## src/rtl/addsub_reservation_station_pkg.sv

```systemverilog
// Shared encodings for the add/sub reservation station:
// entry states and the ALU op codes it passes through.
package addsub_reservation_station_pkg;

    typedef enum logic [1:0] {
        RS_EMPTY = 2'd0,
        RS_WAIT  = 2'd1,
        RS_READY = 2'd2,
        RS_EXEC  = 2'd3
    } rs_state_t;

    localparam logic [1:0] ALU_ADD = 2'd0;
    localparam logic [1:0] ALU_SUB = 2'd1;

endpackage

```

## src/rtl/addsub_reservation_station_rs_entry.sv

```systemverilog
// One reservation-station entry: state machine, operand V/Q
// registers and CDB snooping for pending operands and own tag.
module rs_entry
    import addsub_reservation_station_pkg::*;
#(
    parameter int DATA_W  = 32,
    parameter int TAG_W   = 4,
    parameter int OWN_TAG = 1
) (
    input  logic              clk,
    input  logic              nRST,
    input  logic              alloc,
    input  logic [1:0]        in_op,
    input  logic [DATA_W-1:0] in_vj,
    input  logic [TAG_W-1:0]  in_qj,
    input  logic [DATA_W-1:0] in_vk,
    input  logic [TAG_W-1:0]  in_qk,
    input  logic              cdb_valid,
    input  logic [TAG_W-1:0]  cdb_tag,
    input  logic [DATA_W-1:0] cdb_data,
    input  logic              dispatch,
    output logic              is_empty,
    output logic              is_ready,
    output logic [1:0]        op,
    output logic [DATA_W-1:0] vj,
    output logic [DATA_W-1:0] vk
);

    localparam logic [TAG_W-1:0] TAG = TAG_W'(OWN_TAG);

    rs_state_t         state_q, state_d;
    logic [1:0]        op_q, op_d;
    logic [DATA_W-1:0] vj_q, vj_d, vk_q, vk_d;
    logic [TAG_W-1:0]  qj_q, qj_d, qk_q, qk_d;

    logic [DATA_W-1:0] vj_src, vk_src, vj_cap, vk_cap;
    logic [TAG_W-1:0]  qj_src, qk_src, qj_cap, qk_cap;
    logic              hit_j, hit_k;

    // During issue the incoming tags are snooped; otherwise the held ones.
    always_comb begin
        vj_src = alloc ? in_vj : vj_q;
        qj_src = alloc ? in_qj : qj_q;
        vk_src = alloc ? in_vk : vk_q;
        qk_src = alloc ? in_qk : qk_q;
        hit_j  = cdb_valid && (qj_src != '0) && (cdb_tag == qj_src);
        hit_k  = cdb_valid && (qk_src != '0) && (cdb_tag == qk_src);
        vj_cap = hit_j ? cdb_data : vj_src;
        qj_cap = hit_j ? '0 : qj_src;
        vk_cap = hit_k ? cdb_data : vk_src;
        qk_cap = hit_k ? '0 : qk_src;
    end

    always_comb begin
        state_d = state_q;
        op_d    = op_q;
        vj_d    = vj_q;
        qj_d    = qj_q;
        vk_d    = vk_q;
        qk_d    = qk_q;
        unique case (state_q)
            RS_EMPTY: begin
                if (alloc) begin
                    op_d    = in_op;
                    vj_d    = vj_cap;
                    qj_d    = qj_cap;
                    vk_d    = vk_cap;
                    qk_d    = qk_cap;
                    state_d = (qj_cap == '0 && qk_cap == '0)
                              ? RS_READY : RS_WAIT;
                end
            end
            RS_WAIT: begin
                vj_d = vj_cap;
                qj_d = qj_cap;
                vk_d = vk_cap;
                qk_d = qk_cap;
                if (qj_cap == '0 && qk_cap == '0)
                    state_d = RS_READY;
            end
            RS_READY: begin
                if (dispatch)
                    state_d = RS_EXEC;
            end
            RS_EXEC: begin
                if (cdb_valid && cdb_tag == TAG)
                    state_d = RS_EMPTY;
            end
        endcase
    end

    always_ff @(posedge clk or negedge nRST) begin
        if (!nRST) begin
            state_q <= RS_EMPTY;
            op_q    <= '0;
            vj_q    <= '0;
            qj_q    <= '0;
            vk_q    <= '0;
            qk_q    <= '0;
        end else begin
            state_q <= state_d;
            op_q    <= op_d;
            vj_q    <= vj_d;
            qj_q    <= qj_d;
            vk_q    <= vk_d;
            qk_q    <= qk_d;
        end
    end

    assign is_empty = (state_q == RS_EMPTY);
    assign is_ready = (state_q == RS_READY);
    assign op       = op_q;
    assign vj       = vj_q;
    assign vk       = vk_q;

endmodule

```

## src/rtl/addsub_reservation_station.sv

```systemverilog
// Add/sub reservation station: allocation and dispatch priority
// encoders around N_ENT rs_entry instances, plus ALU output muxes.
module addsub_reservation_station
    import addsub_reservation_station_pkg::*;
#(
    parameter int N_ENT    = 3,
    parameter int DATA_W   = 32,
    parameter int TAG_W    = 4,
    parameter int TAG_BASE = 1
) (
    input  logic              clk,
    input  logic              nRST,
    input  logic              iss_valid,
    input  logic [1:0]        iss_op,
    input  logic [DATA_W-1:0] iss_vj,
    input  logic [TAG_W-1:0]  iss_qj,
    input  logic [DATA_W-1:0] iss_vk,
    input  logic [TAG_W-1:0]  iss_qk,
    output logic              iss_ready,
    output logic [TAG_W-1:0]  iss_tag,
    input  logic              cdb_valid,
    input  logic [TAG_W-1:0]  cdb_tag,
    input  logic [DATA_W-1:0] cdb_data,
    input  logic              alu_avail,
    output logic              alu_wen,
    output logic [1:0]        alu_op,
    output logic [DATA_W-1:0] alu_data1,
    output logic [DATA_W-1:0] alu_data2,
    output logic [TAG_W-1:0]  alu_label
);

    localparam int IDX_W = (N_ENT > 1) ? $clog2(N_ENT) : 1;

    logic [N_ENT-1:0]  empty, ready, alloc, dispatch;
    logic [1:0]        ent_op [N_ENT];
    logic [DATA_W-1:0] ent_vj [N_ENT];
    logic [DATA_W-1:0] ent_vk [N_ENT];

    logic [IDX_W-1:0]  alloc_idx, pick_idx, sel_idx, lock_idx_q;
    logic              lock_q;

    for (genvar g = 0; g < N_ENT; g++) begin : gen_ent
        rs_entry #(
            .DATA_W  (DATA_W),
            .TAG_W   (TAG_W),
            .OWN_TAG (TAG_BASE + g)
        ) u_ent (
            .clk       (clk),
            .nRST      (nRST),
            .alloc     (alloc[g]),
            .in_op     (iss_op),
            .in_vj     (iss_vj),
            .in_qj     (iss_qj),
            .in_vk     (iss_vk),
            .in_qk     (iss_qk),
            .cdb_valid (cdb_valid),
            .cdb_tag   (cdb_tag),
            .cdb_data  (cdb_data),
            .dispatch  (dispatch[g]),
            .is_empty  (empty[g]),
            .is_ready  (ready[g]),
            .op        (ent_op[g]),
            .vj        (ent_vj[g]),
            .vk        (ent_vk[g])
        );
    end

    always_comb begin
        alloc_idx = '0;
        pick_idx  = '0;
        for (int i = N_ENT - 1; i >= 0; i--) begin
            if (empty[i]) alloc_idx = IDX_W'(i);
            if (ready[i]) pick_idx  = IDX_W'(i);
        end
    end

    // A stalled dispatch keeps its entry even if a lower one turns ready.
    assign sel_idx   = lock_q ? lock_idx_q : pick_idx;
    assign iss_ready = |empty;
    assign iss_tag   = TAG_W'(TAG_BASE) + TAG_W'(alloc_idx);
    assign alu_wen   = |ready;

    always_comb begin
        alloc     = '0;
        dispatch  = '0;
        alu_op    = '0;
        alu_data1 = '0;
        alu_data2 = '0;
        alu_label = '0;
        for (int i = 0; i < N_ENT; i++) begin
            if (iss_valid && iss_ready && alloc_idx == IDX_W'(i))
                alloc[i] = 1'b1;
            if (alu_wen && sel_idx == IDX_W'(i)) begin
                dispatch[i] = alu_avail;
                alu_op      = ent_op[i];
                alu_data1   = ent_vj[i];
                alu_data2   = ent_vk[i];
                alu_label   = TAG_W'(TAG_BASE + i);
            end
        end
    end

    always_ff @(posedge clk or negedge nRST) begin
        if (!nRST) begin
            lock_q     <= 1'b0;
            lock_idx_q <= '0;
        end else begin
            lock_q     <= alu_wen && !alu_avail;
            lock_idx_q <= sel_idx;
        end
    end

endmodule

```

## config.mk

```make
export PLATFORM = ihp-sg13g2
export DESIGN_NAME = addsub_reservation_station
export DESIGN_NICKNAME = d
export VERILOG_FILES = /design/src/rtl/addsub_reservation_station_pkg.sv /design/src/rtl/addsub_reservation_station_rs_entry.sv /design/src/rtl/addsub_reservation_station.sv
export SDC_FILE = /design/constraint.sdc
export NUM_CORES = 1
export LEC_CHECK = 0
export BUFFER_PORTS_ARGS = -buffer_cell sg13g2_buf_1
export CORE_UTILIZATION = 30
export CTS_BUF_LIST = sg13g2_buf_16
export CTS_CLUSTER_DIAMETER = 50
export CTS_CLUSTER_SIZE = 8
export DETAILED_ROUTE_END_ITERATION = 7
export PLACE_DENSITY_LB_ADDON = 0.2
export SLEW_MARGIN = 10
export SYNTH_ARGS = -nofsm -noshare
export SYNTH_HDL_FRONTEND = slang
export SYNTH_HIERARCHICAL = 1
export SYNTH_SLANG_ARGS = --single-unit
```

## constraint.sdc

```tcl
create_clock -name clk -period 4.5 [get_ports clk]
set_clock_uncertainty 0.15 [all_clocks]
set_input_delay 0 -clock clk [delete_from_list [all_inputs] [get_ports clk]]
set_output_delay 0 -clock clk [all_outputs]
set_load 0.03 [all_outputs]
```

After elaboration in Yosys (flattened, before gate mapping)
Index checks and enable logic that the tools add are counted.
W data, S select, Z words.
{ "totals": {"regBits": 231, "latch_bits": 0, "ramBits": 0, "romBits": 0, "elab_cells": 204, "n_memories": 0} }
{ "classes": {"add_sub_neg": 1, "n_mul": 0, "div_mod_pow": 0, "n_lt_le_gt_ge": 0, "eq_ne": 34, "shifts": 0, "n_mux": 91, "bitwise": 0, "reduce_logical": 58} }
{ "ops": {"columns": ["operator", "count"], "rows": [
  ["$mux W32", 24],
  ["$pmux W32 S2", 6],
  ["$mux W4", 20],
  ["$mux W2", 25],
  ["$pmux W4 S2", 6],
  ["$logic_and A1 B1 Y1", 26],
  ["$eq A4 B4 Y1", 6],
  ["$logic_not A4 Y1", 6],
  ["$ne A2 B1 Y1 const B", 12],
  ["$pmux W2 S4", 3],
  ["$reduce_bool A4 Y1", 6],
  ["$eq A2 B2 Y1 const B", 8],
  ["$reduce_and A2 Y1", 6],
  ["$reduce_and A4 Y1", 3],
  ["$eq A2 B1 Y1 const B", 5],
  ["$logic_not A2 Y1", 5],
  ["$eq A4 B2 Y1 const B", 2],
  ["$mux W1", 7],
  ["$reduce_bool A2 Y1", 3],
  ["$reduce_or A3 Y1", 2],
  ["$eq A4 B1 Y1 const B", 1],
  ["$add A1 B2 Y3 const A", 1],
  ["$logic_not A1 Y1", 1]
]} }

Longest topological paths before layout
Gate-level depths: netlist of run 1.
{ "depth": {"word_depth": 17, "depth_mapped": 15} }

Modules after synthesis
Netlist of run 1, hierarchy kept.
{ "modules_own_cells": {"columns": ["mod", "instances", "cells_each", "area_per_inst_um2"], "rows": [
  ["rs_entry at gen_ent[0].u_ent", 1, 463, 7607.7],
  ["rs_entry at gen_ent[1].u_ent", 1, 416, 6998.1],
  ["rs_entry at gen_ent[2].u_ent", 1, 416, 6986.0],
  ["addsub_reservation_station", 1, 263, 2379.8]
]} }

Worst setup path after synthesis of run 1
Ideal clock, no wire load.
{ "synth_timing": {"path_kind": "register to register", "start": "register gen_ent[0].u_ent.state_q[1]", "end": "register gen_ent[1].u_ent.vj_q[1]", "setup_ps": 139, "arrival_ps": 1602, "required_ps": 4211, "path_slack_ps": 2609, "path_stages_with_launch": 15, "path_buffers": 5, "period_less_slack_ps": 1891, "cell_sequence": "dfrbpq_1 -> buf_1 -> nor2_1 -> nor2b_1 -> and2_1 -> buf_8 -> buf_2 -> mux2_1 -> xnor2_1 -> and4_1 -> and3_1 -> buf_2 -> buf_2 -> nor3_1 -> a221oi_1"} }
{ "synth_between": {"elab_chain_cells": 12} }
{ "synth_lines": {"columns": ["element", "line_no", "rtl"], "rows": [
  ["from (decl)", "addsub_reservation_station_rs_entry.sv:31", "rs_state_t state_q, state_d;"],
  ["from (signal assigned)", "addsub_reservation_station_rs_entry.sv:101", "state_q <= state_d;"],
  ["$logic_not A2 Y1 (*)", "addsub_reservation_station_rs_entry.sv:110", "assign is_empty = (state_q == RS_EMPTY);"],
  ["via empty[0]", "addsub_reservation_station.sv:34", "logic [N_ENT-1:0] empty, ready, alloc, dispatch;"],
  ["$mux W2 or $reduce_or A3 Y1 (tied branches)", "addsub_reservation_station.sv:72, addsub_reservation_station.sv:79", null],
  ["$eq A2 B1 Y1 or $logic_and A1 B1 Y1 (tied branches)", "addsub_reservation_station.sv:91", "if (iss_valid && iss_ready && alloc_idx == IDX_W'(i))"],
  ["$logic_and A1 B1 Y1 (*)", "addsub_reservation_station.sv:91", null],
  ["$mux W1 (*)", "addsub_reservation_station.sv:91", null],
  ["via alloc[1]", "addsub_reservation_station.sv:34", null],
  ["$mux W4", "addsub_reservation_station_rs_entry.sv:43", "qj_src = alloc ? in_qj : qj_q;"],
  ["$reduce_bool A4 Y1", "addsub_reservation_station_rs_entry.sv:46", "hit_j = cdb_valid && (qj_src != '0) && (cdb_tag == qj_src);"],
  ["$logic_and A1 B1 Y1 (2 in a row)", "addsub_reservation_station_rs_entry.sv:46", null],
  ["$mux W32", "addsub_reservation_station_rs_entry.sv:48", "vj_cap = hit_j ? cdb_data : vj_src;"],
  ["$mux W32", "addsub_reservation_station_rs_entry.sv:63", "if (alloc) begin"],
  ["$pmux W32 S2", "addsub_reservation_station_rs_entry.sv:61", "unique case (state_q)"],
  ["to (signal assigned)", "addsub_reservation_station_rs_entry.sv:103", "vj_q <= vj_d;"],
  ["to (decl)", "addsub_reservation_station_rs_entry.sv:33", "logic [DATA_W-1:0] vj_q, vj_d, vk_q, vk_d;"]
]} }
Mark *: on every way through the listed nets, which the timed path passes. The rest lies on a longest branch. The select of a mux whose other input is x is not followed.
A chain may end at the register's enable or synchronous reset.

Worst setup path after layout of run 1
{ "layout_timing": {"start": "register gen_ent[0].u_ent.state_q[1]", "end": "register gen_ent[0].u_ent.vj_q[21]"} }
{ "layout_between": {"elab_chain_cells": 12} }
{ "layout_lines": {"columns": ["element", "line_no"], "rows": [
  ["$logic_not A2 Y1 (*)", "addsub_reservation_station_rs_entry.sv:110"],
  ["via empty[0]", "addsub_reservation_station.sv:34"],
  ["$mux W2 or $reduce_or A3 Y1 (tied branches)", "addsub_reservation_station.sv:72, addsub_reservation_station.sv:79"],
  ["$logic_not A2 Y1 or $logic_and A1 B1 Y1 (tied branches)", "addsub_reservation_station.sv:91"],
  ["$logic_and A1 B1 Y1 (*)", "addsub_reservation_station.sv:91"],
  ["$mux W1 (*)", "addsub_reservation_station.sv:91"],
  ["via alloc[0]", "addsub_reservation_station.sv:34"],
  ["$mux W4", "addsub_reservation_station_rs_entry.sv:43"],
  ["$reduce_bool A4 Y1", "addsub_reservation_station_rs_entry.sv:46"],
  ["$logic_and A1 B1 Y1 (2 in a row)", "addsub_reservation_station_rs_entry.sv:46"],
  ["$mux W32", "addsub_reservation_station_rs_entry.sv:48"],
  ["$mux W32", "addsub_reservation_station_rs_entry.sv:63"],
  ["$pmux W32 S2", "addsub_reservation_station_rs_entry.sv:61"],
  ["to (signal assigned)", "addsub_reservation_station_rs_entry.sv:103"],
  ["to (decl)", "addsub_reservation_station_rs_entry.sv:33"]
]} }
Marked as above.

==> flow_metrics.tcl, run 1 <==
set metrics [dict create \
    clk_latency_ns 0.29 \
    cts_buffers 52 \
    synth_area_per_cell_um2 15.4 \
    dr.first_iter.drc_count 760 \
    fin_hold_ws_ns 0.0643 \
    cp-startpoint "gen_ent[0].u_ent/state_q[1]$_DFFE_PN0P_" \
    ctsHtreeMaxLevel 3 \
    fill_cells 5033 \
    gp_congestion 0.521 \
    syn_area_um2 24000 \
    r2r_slack_ns 1.17 \
    start_kind "flop" \
    root_buffer "buf_16" \
    yosys_most_used_dff "dfrbpq_1" \
    area_delta_synth_final_pct 28.6 \
    maxSlewHeadroom_pct 67.3 \
    setup_viol 0 \
    stdcell_area_um2 30800 \
    path_clk_slew_ns 0.02 \
    syn_inst 1558 \
    hold_start "iss_valid" \
    finalHoldViolCount 0 \
    antenna_found_initial 0 \
    crit_slowest_cell "nand3_1" \
    arrival_ns 3.34 \
    post_drt_wl_per_cell_um 34.2 \
    clkPwrFrac_pct 26.5 \
    rr_worst_depth 12 \
    first_global_vias 14034 \
    placed_area_um2 25400 \
    via_count 13190 \
    portBuffers 186 \
    ys_warn_count 6 \
    num_antenna_cells 0 \
    wl_um 70600 \
    track_usage_pct 9.06 \
    finalMaxSlewViolations 0 \
    setup.worst_path.end_class "flop" \
    cts.path.max_buffers 3 \
    pwr-share-comb_pct 32.9 \
    required_ns 4.51 \
    hpwlAfterDp_um 55300 \
    hold_depth 4 \
    crit_type "reg2reg" \
    max_freq_mhz 300 \
    drv_fanout 0 \
    synth.yosys.seq_area_share_pct 47.2 \
    first_pass_iters 5 \
    grt_overflow 0 \
    grt_max_degree 9 \
    viasPerCell 6.39 \
    status "complete, no violations" \
    peakVddDrop_mv 9.17 \
    yosys_register_bits 231 \
    grt_pass1_wl_um 106000 \
    r2r_start "gen_ent[0].u_ent/state_q[1]$_DFFE_PN0P_" \
    cts_tree "built" \
    nWellTaps 0 \
    post-route-period-util_pct 74.0 \
    cp_slowest_stage_delay_ns 0.62 \
    die_w_um 318 \
    grt_setup_unrepaired "false" \
    synth.top_cell.area_share_pct 47.2 \
    synth_cell_type_count 33 \
    drc 0 \
    ys_top_cells_by_area "dfrbpq_1, a221oi_1, inv_1" \
    yosysTopAreaCell "dfrbpq_1" \
    cp_cell_sequence "nor2_1, and2_1, buf_1, nor2_1, or2_1, inv_1, nand3_1, buf_1, buf_1, nand3_1, nand3_1, dlygate4sd3_1" \
    worstHoldEndpoint "gen_ent[0].u_ent/op[1]$_DFFE_PN0P_" \
    drv_cap 0 \
    die_y_um 318 \
    layout-drive-gt1-share_pct 4.51 \
    layout_min_cycle_time_ns 3.33 \
    final_antenna_net_count 0 \
    p_sw_share_pct 31.2 \
    crit_fanout 8 \
    tightest_slew_ns 0.820 \
    die-area_um2 101000 \
    leakage_uw 3.20 \
    min_path_type "in2reg" \
    finalNetCount 2144 \
    internal-power_uw 7440 \
    power_per_cell_area_nw_per_um2 351 \
    tns_ns 0 \
    core_area_um2 78900 \
    ioPinCount 191 \
    initial_utilization_pct 30.4 \
    seqPwrFrac_pct 40.6 \
    cts.sinks 231 \
    r2r_end "gen_ent[0].u_ent/vj[21]$_DFFE_PN0P_" \
    p_sw_uw 3370 \
    num_rows 74 \
]
==> stage by stage <==
step	util, %	power (µW)	cells	setup WS [ns]
after global placement	32.1	7610	1825	1.68
after CTS	39.0	10800	2063	1.19
after floorplan	-	6560	1561	2.61
after detailed placement	32.1	7650	1825	1.58
after global routing	39.0	11300	2063	0.887
final	39.0	10800	2063	1.17
==> state kept, by name (all words and copies together) (netlist names) <==
name	cells
gen_ent.u_ent/state_q	6
lock_q	1
gen_ent.u_ent/vk	96
lock_idx_q	2
gen_ent.u_ent/vj	96
gen_ent.u_ent/op	6
gen_ent.u_ent/qj_q	12
gen_ent.u_ent/qk_q	12
==> power by group through the flow <==
| stage | sequential, µW | combinational, µW | clock, µW |
|---|---|---|---|
| final | 4380 | 3560 | 2860 |
| after global routing | 4450 | 3930 | 2970 |
| after floorplan | 4290 | 2270 | 0 |
| after CTS | 4380 | 3580 | 2870 |
| after detailed placement | 4400 | 3250 | 0 |
| after global placement | 4390 | 3220 | 0 |
==> kinds of logic after synthesis <==
logic type	Yosys count	synth area share, %
compound gates	396	19.2
buf+inv	385	12.0
xor+xnor	21	1.27
mux	30	2.27
flops	231	47.2
simple gates	494	18.0
other cells	1	0.0303
==> worst max-delay path, delay by kind of cell, from the launching register on <==
kind	cells	cell delay [ns]
buffers and inverters	5	1.32
DFF	1	0.22
and+or+nand+nor	7	1.51
==> timing repair <==
| action | 4_1_cts | 5_1_grt |
|---|---|---|
| endpoints found under the hold margin | 230 | 0 |
| endpoints found under the setup margin | 0 | 0 |
| resized for setup | 0 | 0 |
| hold buffers | 150 | 0 |
| setup buffers | 0 | 0 |
==> synth_stat cells, drive strengths merged, types with 33 or more instances <==
master / instances
nor2: 122
nand3: 66
nor2b: 38
a221oi: 134
buf: 135
a22oi: 103
nor3: 117
nand4: 33
dfrbpq: 231
inv: 250
o21ai: 125
nand2: 66
==> layer usage <==
layer / global-route usage, % / up-vias / routed length [µm] / share of wire (%)
Metal1: - / 6612 / - / -
Metal3: 15.8 / 282 / 34300 / 49
Metal5: 0 / - / 10 / 0.014
Metal4: 0.130 / 2 / 1800 / 2.6
Metal2: 20.7 / 6294 / 34500 / 49
==> layout make-up <==
cell class              count  area [µm²]  area share, %
flip-flops and latches    231       11300           36.7
multi-input cells         941        9780           31.7
repair buffers            549        5350           17.3
clock buffers              61        2770           8.98
inverters                 250        1360           4.41
clock inverters            27         229          0.742
tie cells                   4        29.0         0.0942
==> worst max-delay path by stage <==
| stage | endpoint | slack [ns] | cells after the start |
|---|---|---|---|
| after CTS | gen_ent[0].u_ent/vj[21]$_DFFE_PN0P_ | 1.19 | 12 |
| after detailed placement | gen_ent[0].u_ent/vj[16]$_DFFE_PN0P_ | 1.58 | 11 |
| after global routing | gen_ent[0].u_ent/vj[21]$_DFFE_PN0P_ | 0.89 | 12 |
| after global placement | gen_ent[0].u_ent/vj[30]$_DFFE_PN0P_ | 1.68 | 12 |
| after floorplan | gen_ent[1].u_ent/vj[1]$_DFFE_PN0P_ | 2.61 | 14 |
| final | gen_ent[0].u_ent/vj[21]$_DFFE_PN0P_ | 1.17 | 12 |
==> cells in the final DEF, fill, tap and decap left out, types with 21 or more instances in the layout <==
cell           instances
o21ai_1              125
a221oi_1             134
inv_1                256
a21o_1                21
buf_1                398
nor2_1               122
nand2_1               66
nand3_1               66
buf_16                61
dfrbpq_1             231
nor2b_1               38
dlygate4sd3_1        150
nand4_1               33
nor3_1               114
mux2_1                30
a22oi_1              103
Power figures use the tool's default switching activity.
==> inputs of run 2 (changes only) <==
- clock period: 4.5 -> 3.35 ns (I/O delays scaled with it)
==> flow_metrics.tcl, run 2 (synthesized netlist as in run 1, its figures left out) <==
set metrics [dict create \
    cts.path.max_buffers 3 \
    finalNetCount 2181 \
    hold_start "cdb_tag[2]" \
    post_drt_wl_per_cell_um 34.1 \
    arrival_ns 3.04 \
    grt_overflow 0 \
    final_cells 2101 \
    area_delta_synth_final_pct 30.3 \
    num_antenna_cells 0 \
    antenna_found_initial 0 \
    ctsHtreeMaxLevel 3 \
    setup_viol 0 \
    setup.worst_path.end_class "flop" \
    worstHoldEndpoint "gen_ent[1].u_ent/state_q[1]$_DFFE_PN0P_" \
    cts.sinks 231 \
    final_common_cell "buf_1" \
    dr.first_iter.drc_count 770 \
    min_path_type "in2reg" \
    die_y_um 318 \
    post-route-period-util_pct 90.6 \
    crit_type "reg2reg" \
    finalMaxSlewViolations 0 \
    crit_slowest_cell "dlygate4sd3_1" \
    die_w_um 318 \
    hold_depth 5 \
    final_antenna_net_count 0 \
    stdcell_area_um2 31200 \
    multi_input_comb_area_um2 9780 \
    leakage_uw 3.17 \
    path_clk_slew_ns 0.02 \
    clk_latency_ns 0.28 \
    power_per_cell_area_nw_per_um2 467 \
    gp_congestion 0.513 \
    cp_cell_sequence "nor2_1, and2_1, buf_1, mux2_1, xnor2_1, and4_1, and3_1, buf_4, buf_1, nor3_1, a221oi_1, dlygate4sd3_1" \
    cp_slowest_stage_delay_ns 0.41 \
    start_kind "flop" \
    pre_cts_ws_ns 0.459 \
    grt_pass1_wl_um 107000 \
    peakVddDrop_mv 8.66 \
    fill_cells 5048 \
    grt_setup_unrepaired "false" \
    core_area_um2 78900 \
    status "complete, no violations" \
    wl_um 71600 \
    path_buf_inv 4 \
    viasPerCell 6.32 \
    hpwlAfterDp_um 56100 \
    portBuffers 186 \
    die-area_um2 101000 \
    first_global_vias 14059 \
    r2r_end "gen_ent[1].u_ent/vj[16]$_DFFE_PN0P_" \
    r2r_start "gen_ent[1].u_ent/state_q[0]$_DFFE_PN0P_" \
    rr_worst_depth 12 \
    r2r_slack_ns 0.31 \
    setup_ws_ns 0.314 \
    drv_fanout 0 \
    required_ns 3.35 \
    dp_cells 1849 \
    placed_area_um2 25600 \
    cts_buffers 50 \
    via_count 13288 \
    final_cell_mix "buf_1, inv_1, dfrbpq_1" \
    num_rows 74 \
    path_delay_family "simple AND/OR/NAND/NOR gates" \
    finalHoldViolCount 0 \
    drv_cap 0 \
    layout-drive-gt1-share_pct 5.09 \
    ioPinCount 191 \
    drc 0 \
    nWellTaps 0 \
    tns_ns 0 \
    root_buffer "buf_16" \
    post_cts.repair.setup_buffers 0 \
    layout_min_cycle_time_ns 3.04 \
    max_freq_mhz 329 \
    first_pass_iters 5 \
    crit_fanout 8 \
    crit_path_frequent_cell "buf_1" \
    maxSlewHeadroom_pct 76.3 \
    tightest_slew_ns 0.594 \
    initial_utilization_pct 30.4 \
    seqCellArea_um2 11300 \
    cts_tree "built" \
    grt_max_degree 9 \
    crit_cells 12 \
    track_usage_pct 9.14 \
]
run 2: cell types whose count changed in the layout (fill, tap and decap cells not counted):
cell / previous run / this run
buf_4: 0 / 6
a21oi_1: 9 / 8
buf_16: 61 / 59
inv_2: 9 / 7
a21oi_2: 4 / 5
inv_1: 256 / 257
buf_1: 398 / 407
buf_2: 1 / 10
inv_4: 12 / 14
dlygate4sd3_1: 150 / 165
run 2: worst max path at each step:
stage	from	to	slack [ns]
after floorplan	gen_ent[0].u_ent/state_q[1]$_DFFE_PN0P_	gen_ent[1].u_ent/vj[1]$_DFFE_PN0P_	1.46
after global placement	gen_ent[0].u_ent/state_q[1]$_DFFE_PN0P_	gen_ent[0].u_ent/vj[18]$_DFFE_PN0P_	0.54
after detailed placement	gen_ent[0].u_ent/state_q[1]$_DFFE_PN0P_	gen_ent[0].u_ent/vj[17]$_DFFE_PN0P_	0.46
after CTS	gen_ent[0].u_ent/state_q[1]$_DFFE_PN0P_	gen_ent[0].u_ent/vj[27]$_DFFE_PN0P_	0.19
after global routing	gen_ent[0].u_ent/state_q[1]$_DFFE_PN0P_	gen_ent[1].u_ent/vj[16]$_DFFE_PN0P_	0.10
final	gen_ent[1].u_ent/state_q[0]$_DFFE_PN0P_	gen_ent[1].u_ent/vj[16]$_DFFE_PN0P_	0.31
run 2: report_power, final:
group          switching (µW)  internal [µW]  total, µW
Sequential                444           5450       5890
Combinational            2950           1980       4930
Clock                    1140           2610       3760
run 2: timing repair:
| action | in CTS | in global routing |
|---|---|---|
| gates resized for setup | 0 | 1 |
| hold buffers | 165 | 0 |
| hold endpoints to repair | 228 | 0 |
| endpoints found under the setup margin | 0 | 1 |
run 2: stage by stage:
step / hold WS (ns) / utilization (%) / power, µW
floorplan: -0.0941 / - / 8810
global placement: 0.0659 / 32.4 / 10300
detailed placement: 0.0700 / 32.4 / 10300
CTS: 0.00419 / 39.6 / 14600
global route: 0.0525 / 39.6 / 15300
finish: 0.0487 / 39.6 / 14600
run 2: final cells by class:
class                      count  area share, %
sequential                   231           36.2
multi-input combinational    941           31.3
timing repair buffer         588           18.7
clock buffer                  59           8.57
inverter                     250           4.36
clock inverter                28          0.773
tie                            4         0.0930
run 2: per-layer routing:
metal   vias up  wire length, µm  share of wire, %  global-route usage (%)
Metal3      288            34700                48                    15.8
Metal1     6694                -                 -                       -
Metal4        0             1880               2.6                  0.0505
Metal5        -                0                 0                       0
Metal2     6306            35000                49                    21.1
run 2: worst reg2reg max path, stage by stage, from the launching register on:
cell and delay [ns]:
dfrbpq_1 0.22, nor2_1 0.25, and2_1 0.26, buf_1 0.21
mux2_1 0.20, xnor2_1 0.08, and4_1 0.23, and3_1 0.31
buf_4 0.21, buf_1 0.20, nor3_1 0.08, a221oi_1 0.10
dlygate4sd3_1 0.41
==> inputs of run 3 (changes only) <==
- CORE_UTILIZATION: 30 -> 35
- SLEW_MARGIN: 10 -> unset
==> flow_metrics.tcl, run 3 (synthesized netlist as in run 1, its figures left out) <==
set metrics [dict create \
    cts_buffers 53 \
    drc 0 \
    finalMaxSlewViolations 0 \
    post_drt_wl_per_cell_um 34.0 \
    first_pass_iters 5 \
    wl_metal2_um 34300 \
    num_rows 68 \
    antenna_found_initial 0 \
    power.total_uw 14600 \
    layout_min_cycle_time_ns 3.07 \
    ctsHtreeMaxLevel 3 \
    placed_area_um2 25500 \
    path_clk_slew_ns 0.02 \
    final_cell_mix "buf_1, inv_1, dfrbpq_1" \
    first_global_vias 14091 \
    hpwlAfterDp_um 54800 \
    arrival_ns 3.07 \
    post-route-period-util_pct 91.5 \
    cts.sinks 231 \
    final_common_cell "buf_1" \
    peakVddDrop_mv 16.1 \
    drv_cap 0 \
    r2r_slack_ns 0.28 \
    setup_viol 0 \
    viasPerCell 6.42 \
    track_usage_pct 10.3 \
    nWellTaps 0 \
    cts_tree "built" \
    die-area_um2 88000 \
    crit_fanout 8 \
    dp_cells 1837 \
    crit_path_frequent_cell "buf_1" \
    drv_fanout 0 \
    stdcell_area_um2 31100 \
    cp_slowest_stage_delay_ns 0.40 \
    max_freq_mhz 326 \
    via_count 13382 \
    multi_input_comb_area_um2 9780 \
    setup.worst_path.end_class "flop" \
    grt_max_degree 9 \
    die_w_um 297 \
    crit_type "reg2reg" \
    clk_latency_ns 0.27 \
    layout-drive-gt1-share_pct 4.75 \
    finalHoldViolCount 0 \
    leakage_uw 2.46 \
    gp_congestion 0.529 \
    portBuffers 186 \
    power_per_cell_area_nw_per_um2 470 \
    post_cts_resized 0 \
    grt_overflow 0 \
    seqCellArea_um2 11300 \
    status "complete, no violations" \
    cp_cell_sequence "nor2_1, and2_1, buf_1, buf_1, mux2_1, xnor2_1, and4_1, and3_1, buf_1, buf_1, nor3_1, a221oi_1, dlygate4sd3_1" \
    metal4WireLength_um 2150 \
    start_kind "flop" \
    dr.first_iter.drc_count 791 \
    tns_ns 0 \
    final_antenna_net_count 0 \
    grt_pass1_wl_um 106000 \
    fill_cells 4032 \
    num_antenna_cells 0 \
    setup_ws_ns 0.285 \
    root_buffer "buf_16" \
    wl_um 70900 \
    crit_slowest_cell "dlygate4sd3_1" \
    wl_metal3_um 34400 \
    pre_cts_ws_ns 0.687 \
    die_y_um 297 \
    area_delta_synth_final_pct 29.6 \
    ioPinCount 191 \
    cts.path.max_buffers 3 \
    finalNetCount 2164 \
    grt_setup_unrepaired "false" \
    core_area_um2 67100 \
    maxSlewHeadroom_pct 76.2 \
    required_ns 3.35 \
    min_path_type "in2reg" \
    final_cells 2083 \
    initial_utilization_pct 35.7 \
    tightest_slew_ns 0.596 \
]
## run 3: cell count changes in the layout (fill, tap and decap cells not counted), sizes merged
cell,change
buf,-10
dlygate4sd3,-8
## run 3: worst max-delay path: cells and delay by family, from the launching register on
| kind | cells | cell delay (ns) |
|---|---|---|
| AO/OA/AOI/OAI | 1 | 0.10 |
| XOR/XNOR | 1 | 0.08 |
| buffers and inverters | 5 | 1.20 |
| flip-flops | 1 | 0.21 |
| multiplexers | 1 | 0.21 |
| AND/OR/NAND/NOR | 5 | 0.98 |
## run 3: area by class of cell
cell class | instances | area share (%)
timing repair buffer | 568 | 18.0
clock buffer | 61 | 8.90
multi-input combinational | 941 | 31.5
inverter | 250 | 4.38
tie | 4 | 0.0934
clock inverter | 28 | 0.718
sequential | 231 | 36.4
## run 3: per-layer routing
metal | track usage, % | vias up | share of wire (%)
Metal5 | 0 | - | 0.0042
Metal4 | 0.204 | 2 | 3.0
Metal3 | 17.9 | 305 | 49
Metal2 | 23.8 | 6417 | 48
Metal1 | - | 6658 | -
## run 3: through the flow
stage	util (%)	hold slack, ns
finish	46.3	0.0630
global route	46.3	0.0520
CTS	46.3	0.0150
detailed placement	38.0	0.0541
global placement	38.0	0.0457
floorplan	-	-0.0941
## run 3: worst paths after layout
path,cells past startpoint,from,endpoint
worst max-delay path,13,gen_ent[1].u_ent/state_q[0]$_DFFE_PN0P_,gen_ent[1].u_ent/vj[21]$_DFFE_PN0P_
worst min-delay path,4,cdb_tag[3],gen_ent[0].u_ent/state_q[1]$_DFFE_PN0P_
max in group asynchronous,5,nRST,gen_ent[0].u_ent/vk[17]$_DFFE_PN0P_
worst max register to register,13,gen_ent[1].u_ent/state_q[0]$_DFFE_PN0P_,gen_ent[1].u_ent/vj[21]$_DFFE_PN0P_
worst min register to register,2,gen_ent[0].u_ent/vk[26]$_DFFE_PN0P_,gen_ent[0].u_ent/vk[26]$_DFFE_PN0P_
min in group asynchronous,2,nRST,lock_idx_q[0]$_DFF_PN0_
## run 3: power by group
part | switching (µW) | internal (µW)
clock network | 1150 | 2690
logic | 2930 | 1910
registers | 460 | 5450
total | 4540 | 10100
## run 3: what timing repair did
action | 4_1_cts | 5_1_grt
hold buffers | 157 | 0
setup buffers | 0 | 0
hold endpoints to repair | 219 | 0
